### src/rtl/max_pool_2x2_pkg.sv
// Shared lane width and signed 8-bit max helper for the 2x2 max-pool stage.
package max_pool_2x2_pkg;

    localparam int unsigned DATA_W = 8;

    function automatic logic [DATA_W-1:0] max_s8(input logic [DATA_W-1:0] a,
                                                 input logic [DATA_W-1:0] b);
        return ($signed(a) >= $signed(b)) ? a : b;
    endfunction

endpackage

### src/rtl/max_pool_lanes.sv
// Combinational per-lane signed max of two packed SIZE-lane buses.
module max_pool_lanes
    import max_pool_2x2_pkg::*;
#(
    parameter int unsigned SIZE = 4
) (
    input  logic [DATA_W*SIZE-1:0] a_i,
    input  logic [DATA_W*SIZE-1:0] b_i,
    output logic [DATA_W*SIZE-1:0] max_o
);

    for (genvar i = 0; i < SIZE; i++) begin : g_lane
        assign max_o[DATA_W*i +: DATA_W] = max_s8(a_i[DATA_W*i +: DATA_W],
                                                  b_i[DATA_W*i +: DATA_W]);
    end

endmodule

### src/rtl/max_pool_2x2.sv
// Streaming 2x2 stride-2 max pool with a half-row line buffer.
// Define MAX_POOL_LAST_EN to add out_last, flagging the final pooled pixel of a frame.
module max_pool_2x2
    import max_pool_2x2_pkg::*;
#(
    parameter int unsigned SIZE   = 4,
    parameter int unsigned WIDTH  = 4,
    parameter int unsigned HEIGHT = 4
) (
    input  logic                   clock,
    input  logic                   reset,
    input  logic [DATA_W*SIZE-1:0] in,
    input  logic                   in_valid,
    output logic                   in_ready,
    output logic [DATA_W*SIZE-1:0] out,
    output logic                   out_valid,
    input  logic                   out_ready
`ifdef MAX_POOL_LAST_EN
    ,
    output logic                   out_last
`endif
);

    localparam int unsigned BusW  = DATA_W * SIZE;
    localparam int unsigned ColW  = (WIDTH > 1) ? $clog2(WIDTH) : 1;
    localparam int unsigned RowW  = (HEIGHT > 1) ? $clog2(HEIGHT) : 1;
    localparam int unsigned HalfW = WIDTH / 2;
    localparam int unsigned IdxW  = (HalfW > 1) ? $clog2(HalfW) : 1;

    logic [ColW-1:0] col_q, col_d;
    logic [RowW-1:0] row_q, row_d;
    logic [BusW-1:0] hold_q, hold_d;
    logic [BusW-1:0] out_q, out_d;
    logic            out_valid_q, out_valid_d;
    logic [BusW-1:0] linebuf_q [HalfW];

    logic            fire;
    logic            lb_we;
    logic            col_last;
    logic            row_last;
    logic [IdxW-1:0] lb_idx;
    logic [BusW-1:0] h_max;
    logic [BusW-1:0] v_max;

`ifdef MAX_POOL_LAST_EN
    logic last_q, last_d;
    assign out_last = last_q;
`endif

    assign in_ready  = !out_valid_q || out_ready;
    assign fire      = in_valid && in_ready;
    assign col_last  = (col_q == ColW'(WIDTH - 1));
    assign row_last  = (row_q == RowW'(HEIGHT - 1));
    assign lb_idx    = IdxW'(col_q >> 1);
    assign out       = out_q;
    assign out_valid = out_valid_q;

    max_pool_lanes #(
        .SIZE(SIZE)
    ) u_hmax (
        .a_i  (hold_q),
        .b_i  (in),
        .max_o(h_max)
    );

    max_pool_lanes #(
        .SIZE(SIZE)
    ) u_vmax (
        .a_i  (linebuf_q[lb_idx]),
        .b_i  (h_max),
        .max_o(v_max)
    );

    always_comb begin
        col_d       = col_q;
        row_d       = row_q;
        hold_d      = hold_q;
        out_d       = out_q;
        out_valid_d = out_valid_q;
        lb_we       = 1'b0;
`ifdef MAX_POOL_LAST_EN
        last_d      = last_q;
`endif
        if (out_valid_q && out_ready) begin
            out_valid_d = 1'b0;
`ifdef MAX_POOL_LAST_EN
            last_d      = 1'b0;
`endif
        end
        // A result load overrides the clear from a same-cycle output transfer.
        if (fire) begin
            if (!col_q[0]) begin
                hold_d = in;
            end else if (!row_q[0]) begin
                lb_we = 1'b1;
            end else begin
                out_d       = v_max;
                out_valid_d = 1'b1;
`ifdef MAX_POOL_LAST_EN
                last_d      = row_last && col_last;
`endif
            end
            if (col_last) begin
                col_d = '0;
                row_d = row_last ? '0 : row_q + RowW'(1);
            end else begin
                col_d = col_q + ColW'(1);
            end
        end
    end

    always_ff @(posedge clock or posedge reset) begin
        if (reset) begin
            col_q       <= '0;
            row_q       <= '0;
            hold_q      <= '0;
            out_q       <= '0;
            out_valid_q <= 1'b0;
`ifdef MAX_POOL_LAST_EN
            last_q      <= 1'b0;
`endif
        end else begin
            col_q       <= col_d;
            row_q       <= row_d;
            hold_q      <= hold_d;
            out_q       <= out_d;
            out_valid_q <= out_valid_d;
`ifdef MAX_POOL_LAST_EN
            last_q      <= last_d;
`endif
        end
    end

    // Row 0 always rewrites every entry before it is read, so no reset is needed.
    always_ff @(posedge clock) begin
        if (lb_we) begin
            linebuf_q[lb_idx] <= h_max;
        end
    end

endmodule

### config.mk
export PLATFORM = ihp-sg13g2
export DESIGN_NAME = max_pool_2x2
export DESIGN_NICKNAME = d
export VERILOG_FILES = /design/src/rtl/max_pool_2x2_pkg.sv /design/src/rtl/max_pool_lanes.sv /design/src/rtl/max_pool_2x2.sv
export SDC_FILE = /design/constraint.sdc
export NUM_CORES = 1
export LEC_CHECK = 0
export ABC_AREA = 0
export ABC_CLOCK_PERIOD_IN_PS = 3160
export BUFFER_PORTS_ARGS = -buffer_cell sg13g2_buf_2
export CORE_AREA = 22 22 190 193
export CTS_CLUSTER_DIAMETER = 200
export DETAILED_ROUTE_END_ITERATION = 12
export DIE_AREA = 0 0 212 215
export PLACE_DENSITY = 0.72
export SLEW_MARGIN = 40
export SYNTH_ARGS = -nofsm -noshare
export SYNTH_HDL_FRONTEND = slang
export SYNTH_SLANG_ARGS = --single-unit
### constraint.sdc
create_clock -name clock -period 3.16 [get_ports clock]
set_input_delay 0.316 -clock clock [delete_from_list [all_inputs] [get_ports clock]]
set_output_delay 0.316 -clock clock [all_outputs]
set_load 0.005 [all_outputs]
=== Word level (Yosys, flattened, before mapping) ===
Memory sizes are Yosys's and may differ from the RTL's.
Cells that the tools add are included.

* Bits in registers: 69
* RAM bits: 64
* Bits of input ports: 36
* Memories kept: 1

{| class="wikitable"
|+ Memory list
! memory !! words !! width !! rd ports !! clocked after Yosys merged registers in !! wr ports !! RTL line !! source
|-
| linebuf_q || 2 || 32 || 1 || 0 || 1 || max_pool_2x2.sv:35 || <nowiki>logic [BusW-1:0] linebuf_q [HalfW];</nowiki>
|}

* $add $sub $neg: 2
* $lt $le $gt $ge: 8
* Equal/unequal tests: 2
* Mux-type cells: 19
* Bitwise gates (word level): 1
* Reductions and logical operators: 7

{| class="wikitable"
|+ Operators by type and width
! kind !! count
|-
| greater-or-equal comparator 8 bit || 8
|-
| two-way mux 8 bit || 8
|-
| two-way mux 1 bit || 9
|-
| adder 2 x 1 -> 2 bit, second input constant || 2
|-
| == test 2 bit, second input constant || 2
|-
| two-way mux 2 bit || 2
|-
| AND reduction 2 bit || 2
|-
| AND reduction 3 bit || 1
|-
| logical AND 1 bit || 2
|-
| logical NOT 1 bit || 1
|-
| logical OR 1 bit || 1
|-
| inverter 1 bit || 1
|}

=== Logic depth before layout (Yosys ltp) ===
Gate-level depths: netlist (run 1).

* Word-level depth: 6
* Mapped depth: 14

=== Modules after synthesis ===
Synthesis (run 1) repeated with hierarchy kept, for this count alone.

* Cells, all modules: 797
* Area, all modules: 14,562.2 um2

{| class="wikitable"
|+ Modules (own cells, without submodules)
! module !! times used !! cells each !! area each (um2)
|-
| max_pool_2x2 || 1 || 327 || 9,863.1
|-
| max_pool_lanes || 2 || 235 || 2,349.6
|}

=== Least setup slack after synthesis (run 1) ===
No wires, ideal clock.

* Kind: input port to flip-flop
* Start: input in[14]
* End: register out_q[11], in the netlist out[11]
* Library setup time: 0.122 ns
* Arrival time: 1.835 ns
* Path slack: 1.203 ns
* Stages: 12
* Buffers on the path: 2
* Cell sequence: nand2b_2 -> a221oi_1 -> a21oi_2 -> nor4_2 -> buf_8 -> mux2_2 -> a221oi_1 -> o21ai_1 -> nand3b_1 -> buf_4 -> mux2_1 -> mux2_1

* Longest elaborated chain between the ends: 4

{| class="wikitable"
|+ Ends and longest elaborated chain
! item !! RTL line !! source
|-
| from (decl) || max_pool_2x2.sv:12 || <nowiki>input logic [DATA_W*SIZE-1:0] in,</nowiki>
|-
| greater-or-equal comparator 8 bit || max_pool_2x2_pkg.sv:8 || <nowiki>return ($signed(a) >= $signed(b)) ? a : b;</nowiki>
|-
| two-way mux 8 bit (*) || max_pool_2x2_pkg.sv:8 ||
|-
| greater-or-equal comparator 8 bit || max_pool_2x2_pkg.sv:8 ||
|-
| two-way mux 8 bit (*) || max_pool_2x2_pkg.sv:8 ||
|-
| to (signal assigned) || max_pool_2x2.sv:126 || <nowiki>out_q <= out_d;</nowiki>
|-
| to (decl) || max_pool_2x2.sv:33 || <nowiki>logic [BusW-1:0] out_q, out_d;</nowiki>
|}

Mark *: on every way between the ends. The rest lies on a longest branch, timed or not.
A chain may end at the register's enable or synchronous reset.

=== Worst setup path in the final report (run 1) ===
* Start: register hold_q[10]
* End: register out_q[13], in the netlist out[13]

* Longest elaborated chain between the ends: 4

{| class="wikitable"
|+ Ends and longest elaborated chain
! item !! RTL line !! source
|-
| from (decl) || max_pool_2x2.sv:32 || <nowiki>logic [BusW-1:0] hold_q, hold_d;</nowiki>
|-
| from (signal assigned) || max_pool_2x2.sv:125 || <nowiki>hold_q <= hold_d;</nowiki>
|-
| greater-or-equal comparator 8 bit || max_pool_2x2_pkg.sv:8 ||
|-
| two-way mux 8 bit (*) || max_pool_2x2_pkg.sv:8 ||
|-
| greater-or-equal comparator 8 bit || max_pool_2x2_pkg.sv:8 ||
|-
| two-way mux 8 bit (*) || max_pool_2x2_pkg.sv:8 ||
|}

Marked as above.

==> results of run 1 <==
==> flip-flops by register name (all words and copies together), names as in the netlist <==
name       flops
linebuf_q     64
hold_q        32
out           32
col_q          2
out_valid      1
row_q          1
==> synth_stat cells, types with 8 or more instances <==
cell	count
buf_2	12
buf_1	40
and2_1	31
nand3_1	20
a21o_1	10
nand4_1	12
nor2_1	36
o21ai_1	94
a22oi_1	20
nand2_1	91
or2_1	9
mux2_2	8
nand2b_1	32
mux2_1	114
inv_1	46
a21oi_1	37
nor2b_1	16
dfrbpq_1	132
a221oi_1	16
nor3_1	12
==> metal layers <==
layer / global-route usage [%] / up-vias / share of wire [%]
Metal1: - / 3282 / -
Metal2: 19.3 / 2778 / 54
Metal3: 11.8 / 110 / 44
Metal4: 0 / 2 / 2.0
Metal5: 0 / - / 0.012
==> final timing paths <==
| kind | from | end | slack, ns | cells past startpoint |
|---|---|---|---|---|
| max in group asynchronous | reset | out_valid$_DFF_PP0_ | 2.13 | 5 |
| min in group asynchronous | reset | out[31]$_DFFE_PP0P_ | 0.31 | 2 |
| max | hold_q[10]$_DFFE_PP0P_ | out[13]$_DFFE_PP0P_ | 0.91 | 11 |
| max reg2reg | hold_q[10]$_DFFE_PP0P_ | out[13]$_DFFE_PP0P_ | 0.91 | 11 |
| min | in[16] | hold_q[16]$_DFFE_PP0P_ | 0.13 | 3 |
| min reg2reg | linebuf_q[1][22]$_DFFE_PP_ | linebuf_q[1][22]$_DFFE_PP_ | 0.28 | 2 |
==> power groups by stage <==
stage	clock network (mW)	logic (mW)	registers, mW
after detailed placement	0	2.98	3.70
after floorplan	0	2.46	3.57
after CTS	2.14	3.01	3.68
after global placement	0	2.94	3.68
after global routing	2.22	3.32	3.75
final	2.12	3.00	3.68
==> cell type report <==
class	count	area [µm²]	area share, %
clock buffers	49	1500	9.20
clock inverters	4	21.8	0.133
inverters	47	258	1.58
multi-input cells	594	6620	40.5
flip-flops and latches	132	6470	39.6
tie cells	64	464	2.84
repair buffers	121	1010	6.17
==> metrics by stage <==
stage	utilization, %	instances	hold WS (ns)
final	57.3	1011	0.127
after global routing	57.3	1011	0.106
after CTS	57.3	1011	0.106
after detailed placement	52.0	958	0.276
after global placement	52.0	958	0.273
after floorplan	-	896	0.261
==> worst max-delay path: stages, from the launching register on <==
cell and delay (ns):
dfrbpq_1 0.22, inv_2 0.06, a221oi_1 0.19, nor4_1 0.10
nor4_2 0.33, buf_1 0.22, mux2_2 0.15, a221oi_1 0.10
o21ai_1 0.12, nand3b_1 0.33, mux2_1 0.21, o21ai_1 0.09
==> cells by family (layout without fill, tap and decap cells) <==
logic type	count (synthesis)	count (layout)
other cells	1	64
simple gates	290	290
buf+inv	106	221
compound gates	180	180
flops	132	132
xor+xnor	2	2
mux	122	122
==> impl_results.md, run 1 <==
* Final period utilization at 71.2%
* Worst vdd ir at 5.51 mV
* Syn avg cell area at 16.7 µm²
* CTS tree: done
* DR pass1 iterations at 4
* Layout area overhead at 17.7%
* Clock Sinks at 132
* Vias per Instance at 6.10
* Net Sw Power at 2.49 mW
* Tap Cells at 0
* Critical Path AT at 2.49 ns
* RSZ-0062 raised after global routing: no
* Vias in the first global route at 6,420
* DRC errors left at 0
* Metal3 WL at 11,100 µm
* Slew @ Worst Pin at 0.628 ns
* Metal4 wire length at 502 µm
* Ant diodes at 0
* Cell taking the most area after synthesis: dfrbpq_1
* Final ANT Viol Nets at 0
* GRT overflow at 0
* Max-fanout violation count at 1
* Nets at 1,045
* Post-synth top area share at 46.6%
* Comb pwr share at 34.1%
* Clock Skew at 0.00679 ns
* Num CTS Buffers at 49
* RePlAce Congestion at 0.515
* Power Internal at 6.31 mW
* Largest net degree at the start of global routing at 17
* Cells after synthesis at 833
* Clock Latency Late Sink at 0.37 ns
* Final setup TNS at 0 ns
* Post-DP HPWL at 19,100 µm
* Worst EP required at 3.40 ns
* Htree depth at 5
* Io pins at 70
* Mapped Area at 13,900 µm²
* Sequential Power Share at 41.8%
* IO buf count at 69
* 1st-iter DRT viols at 295
* Die area at 45,600 µm²
* Tot Pwr at 8.80 mW
* Synthesized flop and latch total at 132
* Final WL at 25,300 µm
* Main synth FF type: dfrbpq_1
* Share of cells above drive strength 1 at 13.8%
* Top cells by area, synth: dfrbpq_1, mux2_1, o21ai_1
* Startpoint types: flop
* All-layer global routing usage at 7.56%
* Fin crit period at 2.25 ns
* Placed Area at 14,800 µm²
* Register area share after synthesis at 46.6%
* PD cells at 538 nW/µm²
* Largest family of logic cells by synthesized area: simple AND/OR/NAND/NOR gates
* WS Path Type: reg -> reg
* Fmax at 444 MHz
* Clock network fraction of design power at 24.1%
* Die width at 212 µm
* Synth unique cells at 37
* Core Region at 28,500 µm²
* Clk buf depth at 3
* Final hold violations at 0
* Clk slew on worst S/H paths at 0.02 ns
* Fin area at 16,300 µm²
* LEAKAGE at 862 nW
* Most frequent cells in the layout: dfrbpq_1, mux2_1, o21ai_1, nand2_1, buf_2
* Hold Buf Count CTS at 0
* HP Class: in -> reg
* WL/cell at 25.0 µm
* Metal2 WL at 13,700 µm
* CTS root buf: buf_8
* Vias at 6,172
* Mux cell area share after synthesis at 16.0%
* # fillers at 1,558
* First-pass GRT wire length at 40,000 µm
* Post-synthesis simple-gate area fraction at 18.4%
* Die height at 215 µm
* Worst Slack Setup Final at 0.909 ns
* Cell Rows at 45
* Final-report max-slew violation count at 0
* Slew headroom at 75.0%
* Post-synthesis compound-gate area fraction at 13.0%
* Crit path capture type: flop
* Failing checks: fanout limit
* Ys Warns at 1
* Maxcap violations at 0
* Worst slack, placed at 0.715 ns
* Most common cell after layout, fill and taps aside: dfrbpq_1
* Antenna violations before repair at 0
* Outcome: finished, violations left
* Setup violations, final at 0
* Max FO, Critical Path at 6
* Initial Utilization at 48.7%
* Post-CTS setup buffer count at 0
* Post-cts repair resize count at 0
* Sw frac at 28.3%
* Post-synthesis xor/xnor area fraction at 0.209%
Power figures use the tool's default switching activity.
==> inputs of run 2 (changes only) <==
- ABC_AREA: 0 -> 1
- ABC_CLOCK_PERIOD_IN_PS: 3160 -> 2200
- CORE_AREA: 22 22 190 193 -> 22 22 185 188
- DIE_AREA: 0 0 212 215 -> 0 0 207 210
- clock period: 3.16 -> 2.2 ns (I/O delays scaled with it)
==> impl_results.md, run 2 <==
* Outcome: finished, violations left
* Failing checks: fanout limit
* Vias at 6,432 (+4.2%)
* CTS root buf: buf_8
* Metal4 wire length at 553 µm (+10%)
* Worst Slack Setup Final at 0.186 ns (-0.723 ns)
* Hold Buf Count CTS at 0 (unchanged)
* Ys Warns at 1 (unchanged)
* DRC errors left at 0 (unchanged)
* 1st-iter DRT viols at 279 (-5.4%)
* WL/cell at 20.8 µm (-17%)
* Final period utilization at 91.6% (+20 points)
* Clock network fraction of design power at 24.1% (about the same)
* Slew headroom at 80.0% (+5.1 points)
* All-layer global routing usage at 7.52% (-0.042 points)
* Largest register FFs at 64 (unchanged)
* IO buf count at 69 (unchanged)
* Synthesized flop and latch total at 132 (unchanged)
* Clock Skew at 0.00667 ns (-0.000117 ns)
* RePlAce Congestion at 0.510 (-0.93%)
* Post-synth top cells: nand2_1, dfrbpq_1, inv_1
* Setup violations, final at 0 (unchanged)
* Die width at 207 µm (-2.4%)
* Most frequent cells in the layout: nand2_1, dfrbpq_1, inv_1, o21ai_1, nor2_1
* Clk buf depth at 3 (unchanged)
* Post-synth top area share at 49.5% (+2.9 points)
* Startpoint types: flop
* DR pass1 iterations at 5 (+1)
* Final ANT Viol Nets at 0 (unchanged)
* CP max-delay cell: dfrbpq_1
* Largest net degree at the start of global routing at 17 (unchanged)
* Post-DP HPWL at 18,300 µm (-4.2%)
* Fin area at 15,900 µm² (-2.8%)
* Layout area overhead at 21.4%
* Die area at 43,500 µm² (-4.6%)
* Num CTS Buffers at 49 (unchanged)
* Cell with the most instances after synthesis: nand2_1
* Net Sw Power at 3.91 mW (+57%)
* Initial Utilization at 49.4% (+0.71 points)
* First-pass GRT wire length at 38,800 µm (-3.0%)
* Reg with most FFs: linebuf_q
* Fmax at 496 MHz (+12%)
* Io pins at 70 (unchanged)
* Nets at 1,192 (+14%)
* Critical Path AT at 2.26 ns (-0.23 ns)
* Core Region at 26,400 µm² (-7.2%)
* Max-fanout violation count at 1 (unchanged)
* Metal2 WL at 12,600 µm (-8.2%)
* Mapped Area at 13,100 µm² (-5.8%)
* Crit path capture type: flop
* Final hold violations at 0 (unchanged)
* Comb pwr share at 33.9% (-0.2 points)
* Register area share after synthesis at 49.5% (+2.9 points)
* Ant diodes at 0 (unchanged)
* DR top layer: Metal4
* Worst EP required at 2.45 ns (-0.95 ns)
* Placed cell count at 1,099 (+15%)
* Die height at 210 µm (-2.3%)
* Sequential Power Share at 42.0% (+0.2 points)
* Antenna violations before repair at 0 (unchanged)
* Synth unique cells at 24 (-35%)
* Finished Layout Cells at 1,158 (+15%)
* Sw frac at 31.2% (+2.9 points)
* Max FO, Critical Path at 7 (+1)
* HP Class: in -> reg
* Vias per Instance at 5.55 (-9.0%)
* Crit path largest cell delay at 0.19 ns (-0.14 ns)
* GRT overflow at 0 (unchanged)
* Final-report max-slew violation count at 0 (unchanged)
* PD cells at 791 nW/µm² (+47%)
* Htree depth at 5 (unchanged)
* Clk slew on worst S/H paths at 0.02 ns (about the same)
* Cell Rows at 43 (-4.4%)
* Tot Pwr at 12.6 mW (+43%)
* Fin crit period at 2.01 ns (-0.237 ns)
* Clock Sinks at 132 (unchanged)
* Most common cell after layout, fill and taps aside: nand2_1
* Clock Latency Late Sink at 0.37 ns (about the same)
* Metal3 WL at 10,900 µm (-1.7%)
* CTS tree: done
* Hold Slack at 0.0491 ns (-0.0777 ns)
* Cell taking the most area after synthesis: dfrbpq_1
* Slew @ Worst Pin at 0.501 ns (-0.127 ns)
* Tap Cells at 0 (unchanged)
* Cells after synthesis at 935 (+12%)
* Worst vdd ir at 9.93 mV (+80%)
* Worst slack, placed at 0.0904 ns (-0.625 ns)
* Final WL at 24,000 µm (-5.0%)
* Top cells by area, synth: dfrbpq_1, nand2_1, o21ai_1
* Placed Area at 14,300 µm² (-3.5%)
* Maxcap violations at 0 (unchanged)
* Share of cells above drive strength 1 at 16.1% (+2.3 points)
* LEAKAGE at 753 nW (-13%)
* Syn avg cell area at 14.0 µm² (-16%)
* Vias in the first global route at 6,498 (+1.2%)
* Power Internal at 8.64 mW (+37%)
* Main synth FF type: dfrbpq_1
* WS Path Type: reg -> reg
* Most frequent CP cell: nand2_2
run 2: cell count changes after synthesis, sizes merged, moves of 12 or more:
cell	before	now
nand3	20	70
mux2	122	0
buf	59	39
inv	47	108
a221oi	16	0
a21oi	40	63
nand4	12	0
and2	31	0
nor2b	16	2
nand2	92	249
nor2	37	89
nand2b	33	58
a22oi	20	33
run 2: critical path, delay by kind of cell (launching register included):
kind,cells,cell delay (ns)
DFF,1,0.19
buffers and inverters,4,0.36
and+or+nand+nor,25,1.32
run 2: cells by family (layout without fill, tap and decap cells):
kind of cell / after synthesis / in the layout / share of synthesized area [%]
AOI/OAI and AO/OA: 181 / 181 / 13.1
buffers and inverters: 148 / 308 / 7.76
other: 1 / 64 / 0.0555
xor gates and xnor gates: 2 / 2 / 0.222
and+or+nand+nor: 471 / 471 / 29.4
DFF: 132 / 132 / 49.5
run 2: per-stage QoR:
stage	util, %	setup TNS (ns)
floorplan	-	0
global placement	54.1	0
detailed placement	54.1	0
CTS	59.8	0
global route	60.0	-0.000817
finish	60.0	0
run 2: worst paths after layout:
| check | from | end | slack [ns] | depth (start not counted) |
|---|---|---|---|---|
| worst max-delay path | hold_q[18]$_DFFE_PP0P_ | out[17]$_DFFE_PP0P_ | 0.19 | 29 |
| worst min register to register | col_q[0]$_DFFE_PP0P_ | col_q[0]$_DFFE_PP0P_ | 0.28 | 2 |
| min in group asynchronous | reset | col_q[0]$_DFFE_PP0P_ | 0.23 | 2 |
| max in group asynchronous | reset | out[22]$_DFFE_PP0P_ | 1.49 | 4 |
| worst min-delay path | in[25] | hold_q[25]$_DFFE_PP0P_ | 0.05 | 3 |
| worst max register to register | hold_q[18]$_DFFE_PP0P_ | out[17]$_DFFE_PP0P_ | 0.19 | 29 |
run 2: repair_timing:
item,in CTS,in global routing
gates resized for setup,0,2
setup buffers,0,6
setup endpoints to repair,0,14
run 2: cell type report:
class	instances	area, µm²
Clock inverter	4	21.8
Inverter	108	619
Timing Repair Buffer	147	1210
Clock buffer	49	1500
Sequential cell	132	6470
Multi-Input combinational cell	654	5590
Fill cell	1441	10600
Tie cell	64	464
run 2: routing by layer:
| metal | GRT usage [%] | vias to the layer above |
|---|---|---|
| Metal5 | 0 | - |
| Metal3 | 12.4 | 111 |
| Metal4 | 0 | 0 |
| Metal2 | 18.2 | 2833 |
| Metal1 | - | 3488 |
run 2: power by group through the flow:
stage	Clock (mW)	Sequential, mW	Combinational (mW)
floorplan	0	5.19	3.15
global placement	0	5.28	4.07
detailed placement	0	5.30	4.15
CTS	3.05	5.28	4.19
global route	3.18	5.37	4.82
finish	3.03	5.27	4.25
==> inputs of run 3 (changes only) <==
--- a/config.mk
+++ b/config.mk
@@ -10,6 +10,6 @@
 export BUFFER_PORTS_ARGS = -buffer_cell sg13g2_buf_2
-export CORE_AREA = 22 22 185 188
+export CORE_AREA = 22 22 168 207
 export CTS_CLUSTER_DIAMETER = 200
 export DETAILED_ROUTE_END_ITERATION = 12
-export DIE_AREA = 0 0 207 210
+export DIE_AREA = 0 0 190 229
 export PLACE_DENSITY = 0.72
--- a/constraint.sdc
+++ b/constraint.sdc
@@ -3,2 +3,2 @@
 set_output_delay 0.22 -clock clock [all_outputs]
-set_load 0.005 [all_outputs]
+set_load 0.02 [all_outputs]
==> impl_results.md, run 3 (synthesis results as in run 2) <==
* Slew headroom at 84.7% (+4.7 points)
* RSZ-0062 raised after global routing: no
* Final setup TNS at 0 ns (unchanged)
* Max FO, Critical Path at 8 (+1)
* Final hold violations at 0 (unchanged)
* Max-fanout violation count at 1 (unchanged)
* Final ANT Viol Nets at 0 (unchanged)
* Final WL at 24,000 µm (-0.27%)
* WL/cell at 20.7 µm (-0.36%)
* CTS root buf: buf_8
* First-pass GRT wire length at 38,600 µm (-0.45%)
* Layout area overhead at 21.5% (about the same)
* Vias at 6,325 (-1.7%)
* Hold Buf Count CTS at 0 (unchanged)
* Clock Sinks at 132 (unchanged)
* Post-cts repair resize count at 0 (unchanged)
* CTS tree: done
* Die width at 190 µm (-8.2%)
* Vias in the first global route at 6,436 (-0.95%)
* LEAKAGE at 754 nW (about the same)
* Final-report max-slew violation count at 0 (unchanged)
* Worst vdd ir at 20.8 mV (+110%)
* Fin crit period at 2.00 ns (-0.0131 ns)
* Cell Rows at 48 (+12%)
* Die height at 229 µm (+9.0%)
* GRT overflow at 0 (unchanged)
* Placed Area at 14,300 µm² (+0.32%)
* Worst EP required at 2.44 ns (about the same)
* Core Region at 26,500 µm² (+0.10%)
* Io pins at 70 (unchanged)
* Num CTS Buffers at 49 (unchanged)
* 1st-iter DRT viols at 255 (-8.6%)
* Ant diodes at 0 (unchanged)
* Clock Latency Late Sink at 0.37 ns (about the same)
* IO buf count at 69 (unchanged)
* DR pass1 iterations at 4 (-1)
* Tot Pwr at 12.7 mW (+0.95%)
* Clock Skew at 0.00678 ns (+0.000110 ns)
* Worst Slack Setup Final at 0.199 ns (+0.0131 ns)
* Worst slack, placed at 0.0504 ns (-0.0400 ns)
* Failing checks: fanout limit
* Share of cells above drive strength 1 at 16.1% (about the same)
* Final period utilization at 91.0% (-0.60 points)
* Critical Path AT at 2.24 ns (-0.02 ns)
* Tap Cells at 0 (unchanged)
* Crit path capture type: flop
* Setup violations, final at 0 (unchanged)
* CP Cell Sequence: inv_4 -> o21ai_1 -> o21ai_1 -> nand2_1 -> nand2_1 -> o21ai_1 -> nand2_2 -> nand2_2 -> nand2_2 -> o21ai_1 -> a22oi_1 -> nand2_2 -> nand2_2 -> nand2_2 -> nand2_2 -> nand2_2 -> buf_1 -> nand3_1 -> nand3_1 -> nand2_1
* Post-DP HPWL at 18,300 µm (-0.41%)
* Maxcap violations at 0 (unchanged)
* CP max-delay cell: o21ai_1
* Fmax at 500 MHz (+0.65%)
* All-layer global routing usage at 7.55% (+0.025 points)
* Clk slew on worst S/H paths at 0.03 ns (about the same)
* Reg with most FFs: linebuf_q
* DRC errors left at 0 (unchanged)
* HP Class: in -> reg
* Crit path largest cell delay at 0.28 ns (+0.09 ns)
* Startpoint types: flop
* Post-CTS setup buffer count at 0 (unchanged)
* Htree depth at 5 (unchanged)
* Die area at 43,500 µm² (about the same)
* Nets at 1,193 (+0.084%)
* WS Path Type: reg -> reg
* Initial Utilization at 49.4% (-0.051 points)
* Most frequent cells in the layout: nand2_1, dfrbpq_1, inv_1, o21ai_1, nor2_1
* Largest register FFs at 64 (unchanged)
* Outcome: finished, violations left
* RePlAce Congestion at 0.510 (about the same)
* Largest net degree at the start of global routing at 17 (unchanged)
* Most common cell after layout, fill and taps aside: nand2_1
* Slew @ Worst Pin at 0.384 ns (-0.117 ns)
* Vias per Instance at 5.46 (-1.7%)
* Fin area at 15,900 µm² (about the same)
* PD cells at 798 nW/µm² (+0.87%)
* Clk buf depth at 3 (unchanged)
* Most frequent CP cell: nand2_2
* Antenna violations before repair at 0 (unchanged)
## run 3: cell type report
type / instances / area [µm²]
Clock buffer: 49 / 1500
Clock inverter: 4 / 21.8
Fill cell: 1462 / 10600
Inverter: 108 / 619
Multi-Input combinational cell: 654 / 5590
Sequential cell: 132 / 6470
Tie cell: 64 / 464
Timing Repair Buffer: 148 / 1220
## run 3: path summary, 6_finish.rpt
path                                           to  depth (start not counted)  slack, ns                   from
min                        hold_q[26]$_DFFE_PP0P_                          3       0.05                 in[26]
max reg2reg                    out[6]$_DFFE_PP0P_                         20       0.20  hold_q[1]$_DFFE_PP0P_
min reg2reg                  col_q[0]$_DFFE_PP0P_                          2       0.28   col_q[0]$_DFFE_PP0P_
min in group asynchronous     out[31]$_DFFE_PP0P_                          2       0.27                  reset
max                            out[6]$_DFFE_PP0P_                         20       0.20  hold_q[1]$_DFFE_PP0P_
max in group asynchronous     out[12]$_DFFE_PP0P_                          4       1.44                  reset
## run 3: per-layer routing
metal   part of all wire (%)  GRT usage (%)  routed length [µm]  vias up
Metal4                   2.1              0                 513        0
Metal2                    55           19.1               13100     2756
Metal3                    43           12.0               10300       85
Metal1                     -              -                   -     3484
Metal5                     0              0                   0        -
## run 3: where the power goes
group / internal (mW) / switching [mW]
logic: 1.62 / 2.73
clock network: 2.16 / 0.894
registers: 4.85 / 0.424
total: 8.62 / 4.05
## run 3: through the flow
| stage | hold slack, ns | utilization [%] | instances |
|---|---|---|---|
| 4_1_cts | 0.0244 | 60.0 | 1157 |
| 6_report | 0.0505 | 60.0 | 1159 |
| 3_5_place_dp | 0.278 | 54.2 | 1104 |
| 5_1_grt | 0.0260 | 60.0 | 1159 |
| 3_3_place_gp | 0.279 | 54.2 | 1104 |
| 2_1_floorplan | 0.266 | - | 998 |
## run 3: critical path, delay by kind of cell, from the launching register on
family / cells / cell delay [ns]
flip-flops: 1 / 0.21
AO/OA/AOI/OAI: 5 / 0.67
AND/OR/NAND/NOR: 13 / 0.80
buffers and inverters: 2 / 0.19
